==> src/rtl/add32_slice_sequencer.sv <==
// 32-bit adder that processes one 4-bit carry-lookahead slice per clock and
// accumulates the group generate/propagate across all eight slices.
module add32_slice_sequencer (
    input  logic        clk,
    input  logic        rst_n,
    input  logic        start,
    input  logic        abort,
    input  logic [31:0] a,
    input  logic [31:0] b,
    input  logic        cin,
    output logic        busy,
    output logic        done,
    output logic [31:0] sum,
    output logic        cout,
    output logic        g_out,
    output logic        p_out
);

    typedef enum logic [1:0] {IDLE, RUN, DONE} state_t;

    state_t      state_q, state_d;
    logic [31:0] a_q, a_d, b_q, b_d, sum_q, sum_d;
    logic [2:0]  idx_q, idx_d;
    logic        carry_q, carry_d, gacc_q, gacc_d, pacc_q, pacc_d;
    logic        cout_q, cout_d, g_out_q, g_out_d, p_out_q, p_out_d;
    logic        busy_q, busy_d, done_q, done_d;

    logic [3:0]  sa, sb, sg, sp, sc, ss;
    logic        grp_g, grp_p;

    always_comb begin
        sa = a_q[{idx_q, 2'b00} +: 4];
        sb = b_q[{idx_q, 2'b00} +: 4];
        sg = sa & sb;
        sp = sa | sb;
        sc[0] = carry_q;
        sc[1] = sg[0] | (sp[0] & carry_q);
        sc[2] = sg[1] | (sp[1] & sg[0]) | (sp[1] & sp[0] & carry_q);
        sc[3] = sg[2] | (sp[2] & sg[1]) | (sp[2] & sp[1] & sg[0])
              | (sp[2] & sp[1] & sp[0] & carry_q);
        ss    = sa ^ sb ^ sc;
        grp_g = sg[3] | (sp[3] & sg[2]) | (sp[3] & sp[2] & sg[1])
              | (sp[3] & sp[2] & sp[1] & sg[0]);
        grp_p = &sp;
    end

    always_comb begin
        state_d = state_q;
        a_d     = a_q;
        b_d     = b_q;
        sum_d   = sum_q;
        idx_d   = idx_q;
        carry_d = carry_q;
        gacc_d  = gacc_q;
        pacc_d  = pacc_q;
        cout_d  = cout_q;
        g_out_d = g_out_q;
        p_out_d = p_out_q;
        case (state_q)
            IDLE: begin
                if (start) begin
                    a_d     = a;
                    b_d     = b;
                    idx_d   = '0;
                    carry_d = cin;
                    gacc_d  = 1'b0;
                    pacc_d  = 1'b1;
                    state_d = RUN;
                end
            end
            RUN: begin
                if (abort) begin
                    state_d = IDLE;
                end else begin
                    for (int unsigned i = 0; i < 8; i++) begin
                        if (idx_q == i[2:0]) sum_d[4*i +: 4] = ss;
                    end
                    carry_d = grp_g | (grp_p & carry_q);
                    gacc_d  = grp_g | (grp_p & gacc_q);
                    pacc_d  = grp_p & pacc_q;
                    if (idx_q == 3'd7) begin
                        idx_d   = '0;
                        cout_d  = carry_d;
                        g_out_d = gacc_d;
                        p_out_d = pacc_d;
                        state_d = DONE;
                    end else begin
                        idx_d = idx_q + 3'd1;
                    end
                end
            end
            DONE:    state_d = IDLE;
            default: state_d = IDLE;
        endcase
        // Status flags are registered copies of the next-state decode.
        busy_d = (state_d != IDLE);
        done_d = (state_d == DONE);
    end

    always_ff @(posedge clk or negedge rst_n) begin
        if (!rst_n) begin
            state_q <= IDLE;
            a_q     <= '0;
            b_q     <= '0;
            sum_q   <= '0;
            idx_q   <= '0;
            carry_q <= 1'b0;
            gacc_q  <= 1'b0;
            pacc_q  <= 1'b0;
            cout_q  <= 1'b0;
            g_out_q <= 1'b0;
            p_out_q <= 1'b0;
            busy_q  <= 1'b0;
            done_q  <= 1'b0;
        end else begin
            state_q <= state_d;
            a_q     <= a_d;
            b_q     <= b_d;
            sum_q   <= sum_d;
            idx_q   <= idx_d;
            carry_q <= carry_d;
            gacc_q  <= gacc_d;
            pacc_q  <= pacc_d;
            cout_q  <= cout_d;
            g_out_q <= g_out_d;
            p_out_q <= p_out_d;
            busy_q  <= busy_d;
            done_q  <= done_d;
        end
    end

    assign busy  = busy_q;
    assign done  = done_q;
    assign sum   = sum_q;
    assign cout  = cout_q;
    assign g_out = g_out_q;
    assign p_out = p_out_q;

endmodule

==> config.mk <==
export PLATFORM = asap7
export DESIGN_NAME = add32_slice_sequencer
export DESIGN_NICKNAME = d
export VERILOG_FILES = /design/src/rtl/add32_slice_sequencer.sv
export SDC_FILE = /design/constraint.sdc
export NUM_CORES = 1
export LEC_CHECK = 0
export BUFFER_PORTS_ARGS = -buffer_cell BUFx4_ASAP7_75t_R
export CAP_MARGIN = 20
export CORE_ASPECT_RATIO = 1.1
export CORE_MARGIN = 1
export CORE_UTILIZATION = 40
export CORNER = WC
export DETAILED_ROUTE_END_ITERATION = 12
export PLACE_DENSITY = 0.65
export SLEW_MARGIN = 40
export SYNTH_ARGS = -nofsm -noshare
export SYNTH_HDL_FRONTEND = slang
export SYNTH_SLANG_ARGS = --single-unit
export TNS_END_PERCENT = 5
==> constraint.sdc <==
# times in ps, capacitances in fF
create_clock -name clk -period 800 [get_ports clk]
set_clock_uncertainty 10 [all_clocks]
set_input_delay 120 -clock clk [delete_from_list [all_inputs] [get_ports clk]]
set_output_delay 120 -clock clk [all_outputs]
set_load 5 [all_outputs]
==> results of run 1 <==
[area by class of cell]
class | count | area, um2
clock buffer | 14 | 1.65
clock inverter | 2 | 0.175
fill | 1048 | 97.3
inverter | 69 | 3.03
multi-input combinational | 338 | 32.5
sequential | 108 | 40.9
tap | 108 | 3.15
tie | 108 | 4.72
timing repair buffer | 120 | 12.6
[cell families (layout without fill, tap and decap cells)]
family | after synthesis | count (layout) | share of synthesized area
AND/OR/NAND/NOR | 177 | 177 | 0.198
other | 1 | 108 | 0.000547
flip-flops | 108 | 108 | 0.512
XOR/XNOR | 5 | 5 | 0.0104
adder cells (fa/ha/maj) | 3 | 3 | 0.00584
AO/OA/AOI/OAI | 153 | 153 | 0.193
buffers and inverters | 106 | 205 | 0.0797
[per-stage QoR]
step	utilization	hold WS, ps
floorplan	-	69.1
global placement	0.491	72.7
detailed placement	0.494	74.0
CTS	0.503	0.416
global route	0.504	17.3
finish	0.504	25.8
[routing by layer]
metal,global-route usage,up-vias,share of wire
M3,0.151,316,0.47
M6,0,0,0
M5,0.0249,0,0.035
M7,0,-,0
M4,0.0297,55,0.095
M2,0.185,3077,0.40
M1,-,2082,-
[placed cells by master (no fill, tap or decap), types with 3 or more instances in the layout]
cell type    instances
OR3x1               10
AOI21x1              3
DFFASRHQNx1        108
AND4x1               5
AND2x2              36
OA211x2             14
BUFx6f               3
BUFx4              114
OR2x2                7
OR4x1                9
NOR2x1              52
AND3x1              12
NAND2x1             44
INVx1               68
OA21x2              37
AO21x1              78
BUFx2               11
AO21x2               5
OAI21x1              4
TIEHIx1            108
[sequential cells by signal (all words and copies together), names as in the netlist]
name / count
a_q: 32
b_q: 32
sum: 32
idx_q: 3
busy: 1
carry_q: 1
cout: 1
done: 1
g_out: 1
gacc_q: 1
p_out: 1
pacc_q: 1
state_q: 1
[power groups by stage]
stage / Clock, mW / Combinational [mW] / Sequential (mW)
after floorplan: 0 / 0.234 / 0.186
after global placement: 0 / 0.289 / 0.192
after detailed placement: 0 / 0.293 / 0.192
after CTS: 0.0707 / 0.294 / 0.189
after global routing: 0.0746 / 0.307 / 0.191
final: 0.0696 / 0.292 / 0.188
[timing repair]
| action | CTS | global route |
|---|---|---|
| setup buffers | 0 | 0 |
| endpoints found under the hold margin | 0 | 9 |
| hold buffers | 0 | 1 |
[worst reg2reg max path, stage by stage, from the launching register on]
cell	delay, ps
DFFASRHQNx1	145
BUFx6f	70
BUFx6f	49
NAND2x1	16
OA211x2	53
OR4x1	61
AO22x2	52
AO31x2	37
AO21x2	42
XNOR2x1	51
OA21x2	53
[worst max path at each step]
stage,start,end
floorplan,idx_q[0]$_DFFE_PN0P_,sum[28]$_DFFE_PN0P_
global placement,idx_q[1]$_DFFE_PN0P_,sum[18]$_DFFE_PN0P_
detailed placement,idx_q[1]$_DFFE_PN0P_,sum[18]$_DFFE_PN0P_
CTS,idx_q[1]$_DFFE_PN0P_,sum[10]$_DFFE_PN0P_
global route,idx_q[1]$_DFFE_PN0P_,sum[26]$_DFFE_PN0P_
finish,idx_q[1]$_DFFE_PN0P_,sum[10]$_DFFE_PN0P_
==> metrics.md, run 1 <==
| Metric | Value |
|---|---|
| Status | `finished, final reports clean` |
| Initial core utilization | `0.408` |
| Gr ovfl total | `0` |
| Endpoints failing hold | `0` |
| Int Power | `0.332 mW` |
| Placement Setup Slack | `144 ps` |
| R2R depth | `10` |
| CP Depth | `10` |
| TritonRoute pass-1 iters | `3` |
| Via Count | `5530` |
| Area Overhead vs Synth | `23.6%` |
| RR Endpoint | `sum[10]$_DFFE_PN0P_` |
| Flop-to-flop setup slack | `approximately 140 ps` |
| Routed Antenna Nets | `0` |
| Final WS setup | `138 ps` |
| Setup TNS | `0 ps` |
| Post-synthesis cell area | `79.9 um2` |
| DRC viols | `0` |
| Leakage | `around 900 nW` |
| DP HPWL | `roughly 1300 um` |
| Syn avg cell area | `about 0.14 um2` |
| CTS root buf | `BUFx4` |
| Synth warn | `1` |
| CTS tree | `done` |
| Yosys reg bits | `108` |
| Clock power share | `0.127` |
| Most frequent cells after synthesis | `DFFASRHQNx1 (108), AO21x1 (78), INVx1 (68)` |
| Die Area | `260 um2` |
| Final cell count without fillers | `867` |
| Routed M2 length | `655 um` |
| Max-capacitance violation count | `0` |
| Wire length on M4 | `roughly 160 um` |
| IO Pins | `between 100 and 150` |
| Sw frac | `0.395` |
| Clock Path Buffers | `2` |
| Drt wl/cell | `between 1.5 and 2 um` |
| Slew Limit Fails | `0` |
| Fin area | `a little under 100 um2` |
| Share of layout cells above drive strength 1 | `0.323` |
| Largest area contributor in the netlist | `DFFASRHQNx1` |
| Cells along the critical path | `BUFx6f -> BUFx6f -> NAND2x1 -> OA211x2 -> OR4x1 -> AO22x2 -> AO31x2 -> AO21x2 -> XNOR2x1 -> OA21x2` |
| ANT cells | `0` |
| Switch Pwr | `0.217 mW` |
| Pwr Total | `0.549 mW` |
| Top delay family on crit path | `compound AO/OA/AOI/OAI gates` |
| Core area | `196 um2` |
| Clock slew at reported path FFs | `46 ps` |
| Worst Max-Slew Pin Slew | `178 ps` |
| Num CTS Buffers | `9` |
| # rows | `54` |
| GRT Total Usage | `0.0793` |
| Layout Nets | `824` |
| Crit end category | `flip-flop` |
| Die Span X | `15.5 um` |
| Mapped Cells | `553` |
| Routability cong. | `0.563` |
| Yosys cell types | `39` |
| Power per cell area | `5560 mW/mm2` |
| Worst reg2reg path startpoint | `idx_q[1]$_DFFE_PN0P_` |
| Placed cell areas | `96.9 um2` |
| Crit-path most repeated cell | `BUFx6f` |
| CP bufs+invs | `2` |
| RSZ-0062 raised after global routing | `no` |
| Period utilization | `0.827` |
| Comb pwr share | `0.531` |
| CP Max Fanout | `26` |
| First-pass GRT wire length | `roughly 2700 um` |
| Crit-path max cell delay | `~140 ps` |
| Placed cells | `850` |
| VDD IR-drop max | `2430 uV` |
| Minimum clock period | `662 ps` |
| Final WL | `1640 um` |
| Die Span Y | `16.8 um` |
| Critical path type | `reg -> reg` |
| Clock latency on the worst-skew pair | `99 ps` |
| M3 wire length | `772 um` |
| Ys flop type | `DFFASRHQNx1` |
| Post-synthesis sequential area ratio | `0.512` |
| H-tree levels | `3` |
| # setup viols final | `0` |
| Number of global-route vias before repair | `5265` |
| Input/output buffers | `between 100 and 150` |
| CP arrival | `724 ps` |
| CP max stage cell | `DFFASRHQNx1` |
| Worst min path class | `in -> async` |
| CTS resizes | `0` |
| CTS Sinks | `108` |
| Fmax | `1.51 GHz` |
| Initial DRC count | `228` |
| Share of async-settable or async-resettable flops after synthesis | `1.00` |
| Vias/cell | `6.38` |
| Post-synth top area share | `0.512` |
| Max_slew headroom | `0.442` |
| Crit start category | `flip-flop` |
| Largest net degree at the start of global routing | `54` |
| Seq pwr share | `0.343` |
| Top area cells in the synthesized netlist | `DFFASRHQNx1 (51%), AO21x1 (8.5%), NOR2x1 (5.7%)` |
| Most frequent cell after synthesis | `DFFASRHQNx1` |
| Critical Path RT | `862 ps` |
No activity file was read; power rests on OpenSTA's default activity.
==> run 2, diff against run 1 <==
Settings changed: ABC_AREA from default to 1, PLACE_DENSITY 0.65 to 0.66.
Clock period 800 ps to 556 ps, I/O delays scaled along.
==> metrics.md, run 2 <==
| Metric | Value |
|---|---|
| Num CTS Buffers | `9 (unchanged)` |
| Fmax | `1.81 GHz (+20%)` |
| Post-synthesis sequential area ratio | `0.447 (-0.0651)` |
| Crit start category | `flip-flop` |
| # rows | `58 (+7.4%)` |
| TritonRoute pass-1 iters | `3 (unchanged)` |
| Cells along the critical path | `BUFx6f -> BUFx6f -> BUFx12f -> NOR2x2 -> OAI21x1 -> AOI21x1 -> NOR2x2 -> NAND2x2 -> NAND2x1 -> XNOR2x2 -> NAND2x1 -> OA21x2` |
| Mapped Cells | `666 (+20%)` |
| Top area cells in the synthesized netlist | `DFFASRHQNx1 (45%), NOR2x1 (17%), AO21x1 (7.4%)` |
| # setup viols final | `0 (unchanged)` |
| Placed cell areas | `107 um2 (+11%)` |
| DP HPWL | `1290 um (+0.94%)` |
| Vias/cell | `6.10 (-4.3%)` |
| CP bufs+invs | `3 (+1)` |
| Minimum clock period | `553 ps (-109 ps)` |
| Fin area | `112 um2 (+13%)` |
| CP Max Fanout | `8 (-69%)` |
| Post-synthesis cell area | `91.5 um2 (+15%)` |
| Initial DRC count | `139 (-39%)` |
| Post-synth top area share | `0.447 (-0.0651)` |
| Die Span X | `16.4 um (+6.1%)` |
| Gr ovfl total | `0 (unchanged)` |
| Clock latency on the worst-skew pair | `100 ps (about the same)` |
| Drt wl/cell | `1.78 um (-6.1%)` |
| Die Span Y | `17.9 um (+6.2%)` |
| Yosys reg bits | `108 (unchanged)` |
| R2R depth | `12 (+2)` |
| Core area | `225 um2 (+15%)` |
| Crit end category | `flip-flop` |
| Most frequent cells in the layout | `NOR2x1 (158), BUFx4 (113), DFFASRHQNx1 (108), TIEHIx1 (108)` |
| Input/output buffers | `105 (unchanged)` |
| Area Overhead vs Synth | `22.4%` |
| CP arrival | `614 ps (-110 ps)` |
| Worst min path class | `in -> async` |
| Endpoints failing hold | `0 (unchanged)` |
| Worst reg2reg path startpoint | `idx_q[0]$_DFFE_PN0P_` |
| DRC viols | `0 (unchanged)` |
| Worst Max-Slew Pin Slew | `163 ps (-15.0 ps)` |
| CTS root buf | `BUFx4` |
| Synth warn | `1 (unchanged)` |
| CP max stage cell | `DFFASRHQNx1` |
| Period utilization | `0.994 (+0.167)` |
| Clock Path Buffers | `2 (unchanged)` |
| Critical path type | `reg -> reg` |
| RSZ-0062 raised after global routing | `yes` |
| GRT Total Usage | `0.0750 (-0.00430)` |
| Top delay family on crit path | `simple AND/OR/NAND/NOR gates` |
| ANT cells | `0 (unchanged)` |
| CTS tree | `done` |
| Initial core utilization | `0.407 (-0.000632)` |
| RR Endpoint | `sum[21]$_DFFE_PN0P_` |
| Share of layout cells above drive strength 1 | `0.228 (-0.0948)` |
| Die Area | `293 um2 (+13%)` |
| Most frequent cell after synthesis | `NOR2x1` |
| Flop-to-flop setup slack | `3 ps (-135 ps)` |
| Clock slew at reported path FFs | `45 ps (about the same)` |
| First-pass GRT wire length | `2840 um (+7.0%)` |
| Ys flop type | `DFFASRHQNx1` |
| Leakage | `1040 nW (+14%)` |
| Final WL | `1790 um (+8.6%)` |
| VDD IR-drop max | `3000 uV (+23%)` |
| Critical Path RT | `618 ps (-245 ps)` |
| Yosys cell types | `31 (-21%)` |
| Max-capacitance violation count | `0 (unchanged)` |
| Max_slew headroom | `0.489 (+0.0470)` |
| CTS Sinks | `108 (unchanged)` |
| Status | `finished, final reports clean` |
| Number of global-route vias before repair | `5728 (+8.8%)` |
| Largest area contributor in the netlist | `DFFASRHQNx1` |
| Reg area | `40.9 um2 (unchanged)` |
| Routability cong. | `0.539 (-4.2%)` |
| Power per cell area | `7650 mW/mm2 (+38%)` |
| Worst hold margin | `3.96 ps (-21.8 ps)` |
| Via Count | `6115 (+11%)` |
| Multi-input gate area | `42.8 um2 (+32%)` |
| Most frequent cells after synthesis | `NOR2x1 (173), DFFASRHQNx1 (108), INVx1 (82)` |
| Layout Nets | `951 (+15%)` |
| Fillcell total | `1193 (+14%)` |
| Share of async-settable or async-resettable flops after synthesis | `1.00 (unchanged)` |
| Syn avg cell area | `0.137 um2 (-4.9%)` |
| Crit-path max cell delay | `108 ps (-36 ps)` |
| H-tree levels | `3 (unchanged)` |
| Routed Antenna Nets | `0 (unchanged)` |
| Slew Limit Fails | `0 (unchanged)` |
| Most common cell after layout, fill and taps aside | `NOR2x1` |
| Largest net degree at the start of global routing | `59 (+9.3%)` |
| IO Pins | `106 (unchanged)` |
## run 2: metrics by stage
stage                     cells   util  setup TNS (ps)  power, mW  setup WS [ps]
after CTS                   985  0.485               0      0.839           2.94
after detailed placement    967  0.476               0      0.747           4.72
after global placement      967  0.476               0      0.744           11.1
final                      1002  0.498               0      0.858           3.34
after global routing       1002  0.498            -192      0.895          -12.9
after floorplan             773      -               0      0.666           52.5
## run 2: kinds of logic after synthesis
group,Yosys count,share of synthesized area
flip-flops,108,0.447
AO/OA/AOI/OAI,191,0.218
other,1,0.000478
AND/OR/NAND/NOR,235,0.233
buffers and inverters,127,0.0941
XOR/XNOR,3,0.00526
adder cells (fa/ha/maj),1,0.00223
## run 2: worst max-delay path by stage
stage,start,to,slack (ps),depth (start not counted)
global placement,idx_q[0]$_DFFE_PN0P_,sum[5]$_DFFE_PN0P_,11,10
floorplan,idx_q[0]$_DFFE_PN0P_,sum[17]$_DFFE_PN0P_,53,12
CTS,idx_q[0]$_DFFE_PN0P_,sum[21]$_DFFE_PN0P_,3,11
detailed placement,idx_q[0]$_DFFE_PN0P_,sum[21]$_DFFE_PN0P_,5,10
finish,idx_q[0]$_DFFE_PN0P_,sum[21]$_DFFE_PN0P_,3,12
global route,idx_q[0]$_DFFE_PN0P_,sum[17]$_DFFE_PN0P_,-13,12
## run 2: power by group
| group | leakage [nW] | internal [mW] | switching [mW] |
|---|---|---|---|
| clock | 26.2 | 0.0329 | 0.0591 |
| sequential | 253 | 0.229 | 0.0392 |
| combinational | 764 | 0.190 | 0.307 |
| total | 1040 | 0.452 | 0.405 |
## run 2: metal layers
| metal | vias to the layer above | wire, um | track usage |
|---|---|---|---|
| M7 | - | 0 | 0 |
| M6 | 0 | 0 | 0 |
| M1 | 2401 | - | - |
| M2 | 3399 | 693 | 0.176 |
| M3 | 257 | 911 | 0.148 |
| M4 | 58 | 125 | 0.0203 |
| M5 | 0 | 55 | 0.0254 |
## run 2: layout make-up
type / count / share of cell area
tie cells: 108 / 0.0422
repair buffers: 135 / 0.126
well taps: 116 / 0.0302
clock buffers: 11 / 0.0104
clock inverters: 5 / 0.00390
inverters: 86 / 0.0366
flip-flops and latches: 108 / 0.365
repair inverters: 3 / 0.00338
multi-input cells: 430 / 0.382
## run 2: repair_timing
item | 4_1_cts | 5_1_grt
endpoints found under the hold margin | 42 | 8
hold buffers | 1 | 8
setup buffers | 1 | 4
pin swaps | 1 | 28
endpoints found under the setup margin | 6 | 37
gates cloned | 0 | 5
gates resized for setup | 3 | 33
==> run 3, diff against run 2 <==
==> constraint.sdc (replaced) <==
# times in ps, capacitances in fF
create_clock -name clk -period 556 [get_ports clk]
set_clock_uncertainty 10 [all_clocks]
set_input_delay 0 -clock clk [delete_from_list [all_inputs] [get_ports clk]]
set_output_delay 0 -clock clk [all_outputs]
set_load 5 [all_outputs]
==> metrics.md, run 3 (synthesized netlist as in run 2, its figures left out) <==
| Metric | Value |
|---|---|
| Sw frac | `0.461 (-0.0111)` |
| Layout Nets | `1207 (+27%)` |
| Power per cell area | `6840 mW/mm2 (-11%)` |
| Area Overhead vs Synth | `43.8%` |
| Max-capacitance violation count | `0 (unchanged)` |
| Seq pwr share | `0.297 (-0.016)` |
| DP HPWL | `1290 um (+0.18%)` |
| DRC viols | `0 (unchanged)` |
| Wire length on M4 | `148 um (+18%)` |
| CP Max Fanout | `8 (unchanged)` |
| ANT cells | `0 (unchanged)` |
| CTS tree | `done` |
| Crit-path most repeated cell | `BUFx6f` |
| CTS Sinks | `108 (unchanged)` |
| Grt M4 use | `0.0241 (+0.00379)` |
| Initial core utilization | `0.407 (unchanged)` |
| Die Span Y | `17.9 um (unchanged)` |
| RR Endpoint | `sum[21]$_DFFE_PN0P_` |
| Top delay family on crit path | `buffers and inverters` |
| Grt peak-use layer | `M2` |
| Int Power | `0.484 mW (+7.2%)` |
| Die Area | `293 um2 (unchanged)` |
| Leakage | `1320 nW (+26%)` |
| Clock power share | `0.112 (+0.005)` |
| TritonRoute pass-1 iters | `3 (unchanged)` |
| CP arrival | `617 ps (+3 ps)` |
| Worst min path class | `in -> reg` |
| Pwr Total | `0.901 mW (+5.0%)` |
| First-pass GRT wire length | `3050 um (+7.3%)` |
| M3 wire length | `1050 um (+16%)` |
| H-tree levels | `3 (unchanged)` |
| Clock Path Buffers | `2 (unchanged)` |
| Crit end category | `flip-flop` |
| VDD IR-drop max | `3650 uV (+22%)` |
| Period utilization | `0.995 (+0.00108)` |
| Worst Max-Slew Pin Slew | `148 ps (-15.1 ps)` |
| # rows | `58 (unchanged)` |
| Crit-path max cell delay | `107 ps (about the same)` |
| Comb pwr share | `0.591 (+0.011)` |
| Status | `finished, final reports clean` |
| Hold Path Stages | `4` |
| M3 usage | `0.168 (+0.0201)` |
| # setup viols final | `0 (unchanged)` |
| Gr ovfl total | `0 (unchanged)` |
| Critical path type | `reg -> reg` |
| M2 GRT Util | `0.178 (+0.00158)` |
| Minimum clock period | `553 ps (+0.602 ps)` |
| HP Start | `abort` |
| Input/output buffers | `105 (unchanged)` |
| Routability cong. | `0.533 (-1.3%)` |
| Worst hold margin | `7.50 ps (+3.54 ps)` |
| Most frequent cells in the layout | `BUFx2 (272), NOR2x1 (168), BUFx4 (113), DFFASRHQNx1 (108), TIEHIx1 (108)` |
| Num CTS Buffers | `9 (unchanged)` |
| Die Span X | `16.4 um (unchanged)` |
| Max_slew headroom | `0.537 (+0.0473)` |
| Clock latency on the worst-skew pair | `102 ps (+2 ps)` |
| CP max stage cell | `DFFASRHQNx1` |
| WHS Endpoint | `idx_q[1]$_DFFE_PN0P_` |
| Crit start category | `flip-flop` |
| Drt wl/cell | `1.57 um (-12%)` |
| Final cell count without fillers | `1258 (+26%)` |
| Cells along the critical path | `BUFx6f -> BUFx6f -> NOR2x1 -> INVx1 -> AOI21x1 -> OAI21x1 -> NAND2x2 -> FAx1 -> XNOR2x2 -> NAND2x1 -> OA21x2` |
| IO Pins | `106 (unchanged)` |
| Initial DRC count | `92 (-34%)` |
| Endpoints failing hold | `0 (unchanged)` |
| CP bufs+invs | `3 (unchanged)` |
| Placement Setup Slack | `4.37 ps (-0.346 ps)` |
| Share of layout cells above drive strength 1 | `0.390 (+0.162)` |
| RSZ-0062 raised after global routing | `yes` |
| Switch Pwr | `0.415 mW (+2.6%)` |
| Fmax | `1.81 GHz (-0.11%)` |
| Number of global-route vias before repair | `6615 (+15%)` |
| Flop-to-flop setup slack | `3 ps (about the same)` |
| Via Count | `7175 (+17%)` |
| Worst reg2reg path startpoint | `idx_q[0]$_DFFE_PN0P_` |
| Routed Antenna Nets | `0 (unchanged)` |
| Clock slew at reported path FFs | `49 ps (+4 ps)` |
| Vias/cell | `5.70 (-6.5%)` |
| Final WL | `1980 um (+11%)` |
| GRT Total Usage | `0.0792 (+0.00422)` |
| Final WS setup | `2.74 ps (-0.602 ps)` |
| CTS root buf | `BUFx4` |
| Routed M2 length | `732 um (+5.6%)` |
| Most common cell after layout, fill and taps aside | `BUFx2` |
| Crit. Startpoint | `idx_q[0]$_DFFE_PN0P_` |
| Slew Limit Fails | `0 (unchanged)` |
| Placed cells | `965 (-0.21%)` |
| Core area | `225 um2 (unchanged)` |
| Setup TNS | `0 ps (unchanged)` |
| Critical Path RT | `620 ps (+2 ps)` |
| R2R depth | `11 (-1)` |
| Largest net degree at the start of global routing | `69 (+17%)` |
[run 3: what timing repair did]
item	4_1_cts	5_1_grt
pin swaps	1	13
hold buffers	197	71
endpoints found under the hold margin	177	69
resized for setup	7	14
cloned	0	3
setup buffers	1	1
setup endpoints to repair	3	37
[run 3: metrics by stage]
stage,utilization,cell area [um2]
after floorplan,-,96.2
after global placement,0.475,107
after detailed placement,0.478,107
after CTS,0.554,125
after global routing,0.585,132
final,0.585,132
[run 3: layer usage]
layer  share of wire  vias to the layer above
M1                 -                     2913
M4             0.075                       48
M3              0.53                      315
M5             0.022                        0
M7                 0                        -
M6                 0                        0
M2              0.37                     3899
[run 3: cell type report]
class                      instances  area, um2
clock buffer                      10       1.12
clock inverter                     6       1.06
fill                            1186       93.3
inverter                          86       4.05
multi-input combinational        430       42.2
sequential                       108       40.9
tap                              116       3.38
tie                              108       4.72
timing repair buffer             393       34.0
timing repair inverter             1      0.117
[run 3: worst register-to-register path, stage delays in order, from the launching register on]
cell,delay [ps]
DFFASRHQNx1,107
BUFx6f,52
BUFx6f,40
NOR2x1,23
INVx1,21
AOI21x1,17
OAI21x1,31
NAND2x2,25
FAx1,41
XNOR2x2,90
NAND2x1,33
OA21x2,36
[run 3: power by group through the flow]
stage               clock [mW]  combinational [mW]  sequential, mW
finish                   0.101               0.533           0.267
global route             0.107               0.561           0.271
CTS                      0.101               0.515           0.267
detailed placement           0               0.474           0.271
global placement             0               0.470           0.272
floorplan                    0               0.401           0.265
[run 3: how the worst max path moves through the flow]
| stage | cells past startpoint | end | slack (ps) |
|---|---|---|---|
| global route | 11 | sum[21]$_DFFE_PN0P_ | -14 |
| finish | 11 | sum[21]$_DFFE_PN0P_ | 3 |
| global placement | 12 | sum[5]$_DFFE_PN0P_ | 11 |
| floorplan | 12 | sum[17]$_DFFE_PN0P_ | 53 |
| detailed placement | 11 | sum[21]$_DFFE_PN0P_ | 4 |
| CTS | 11 | sum[21]$_DFFE_PN0P_ | 5 |
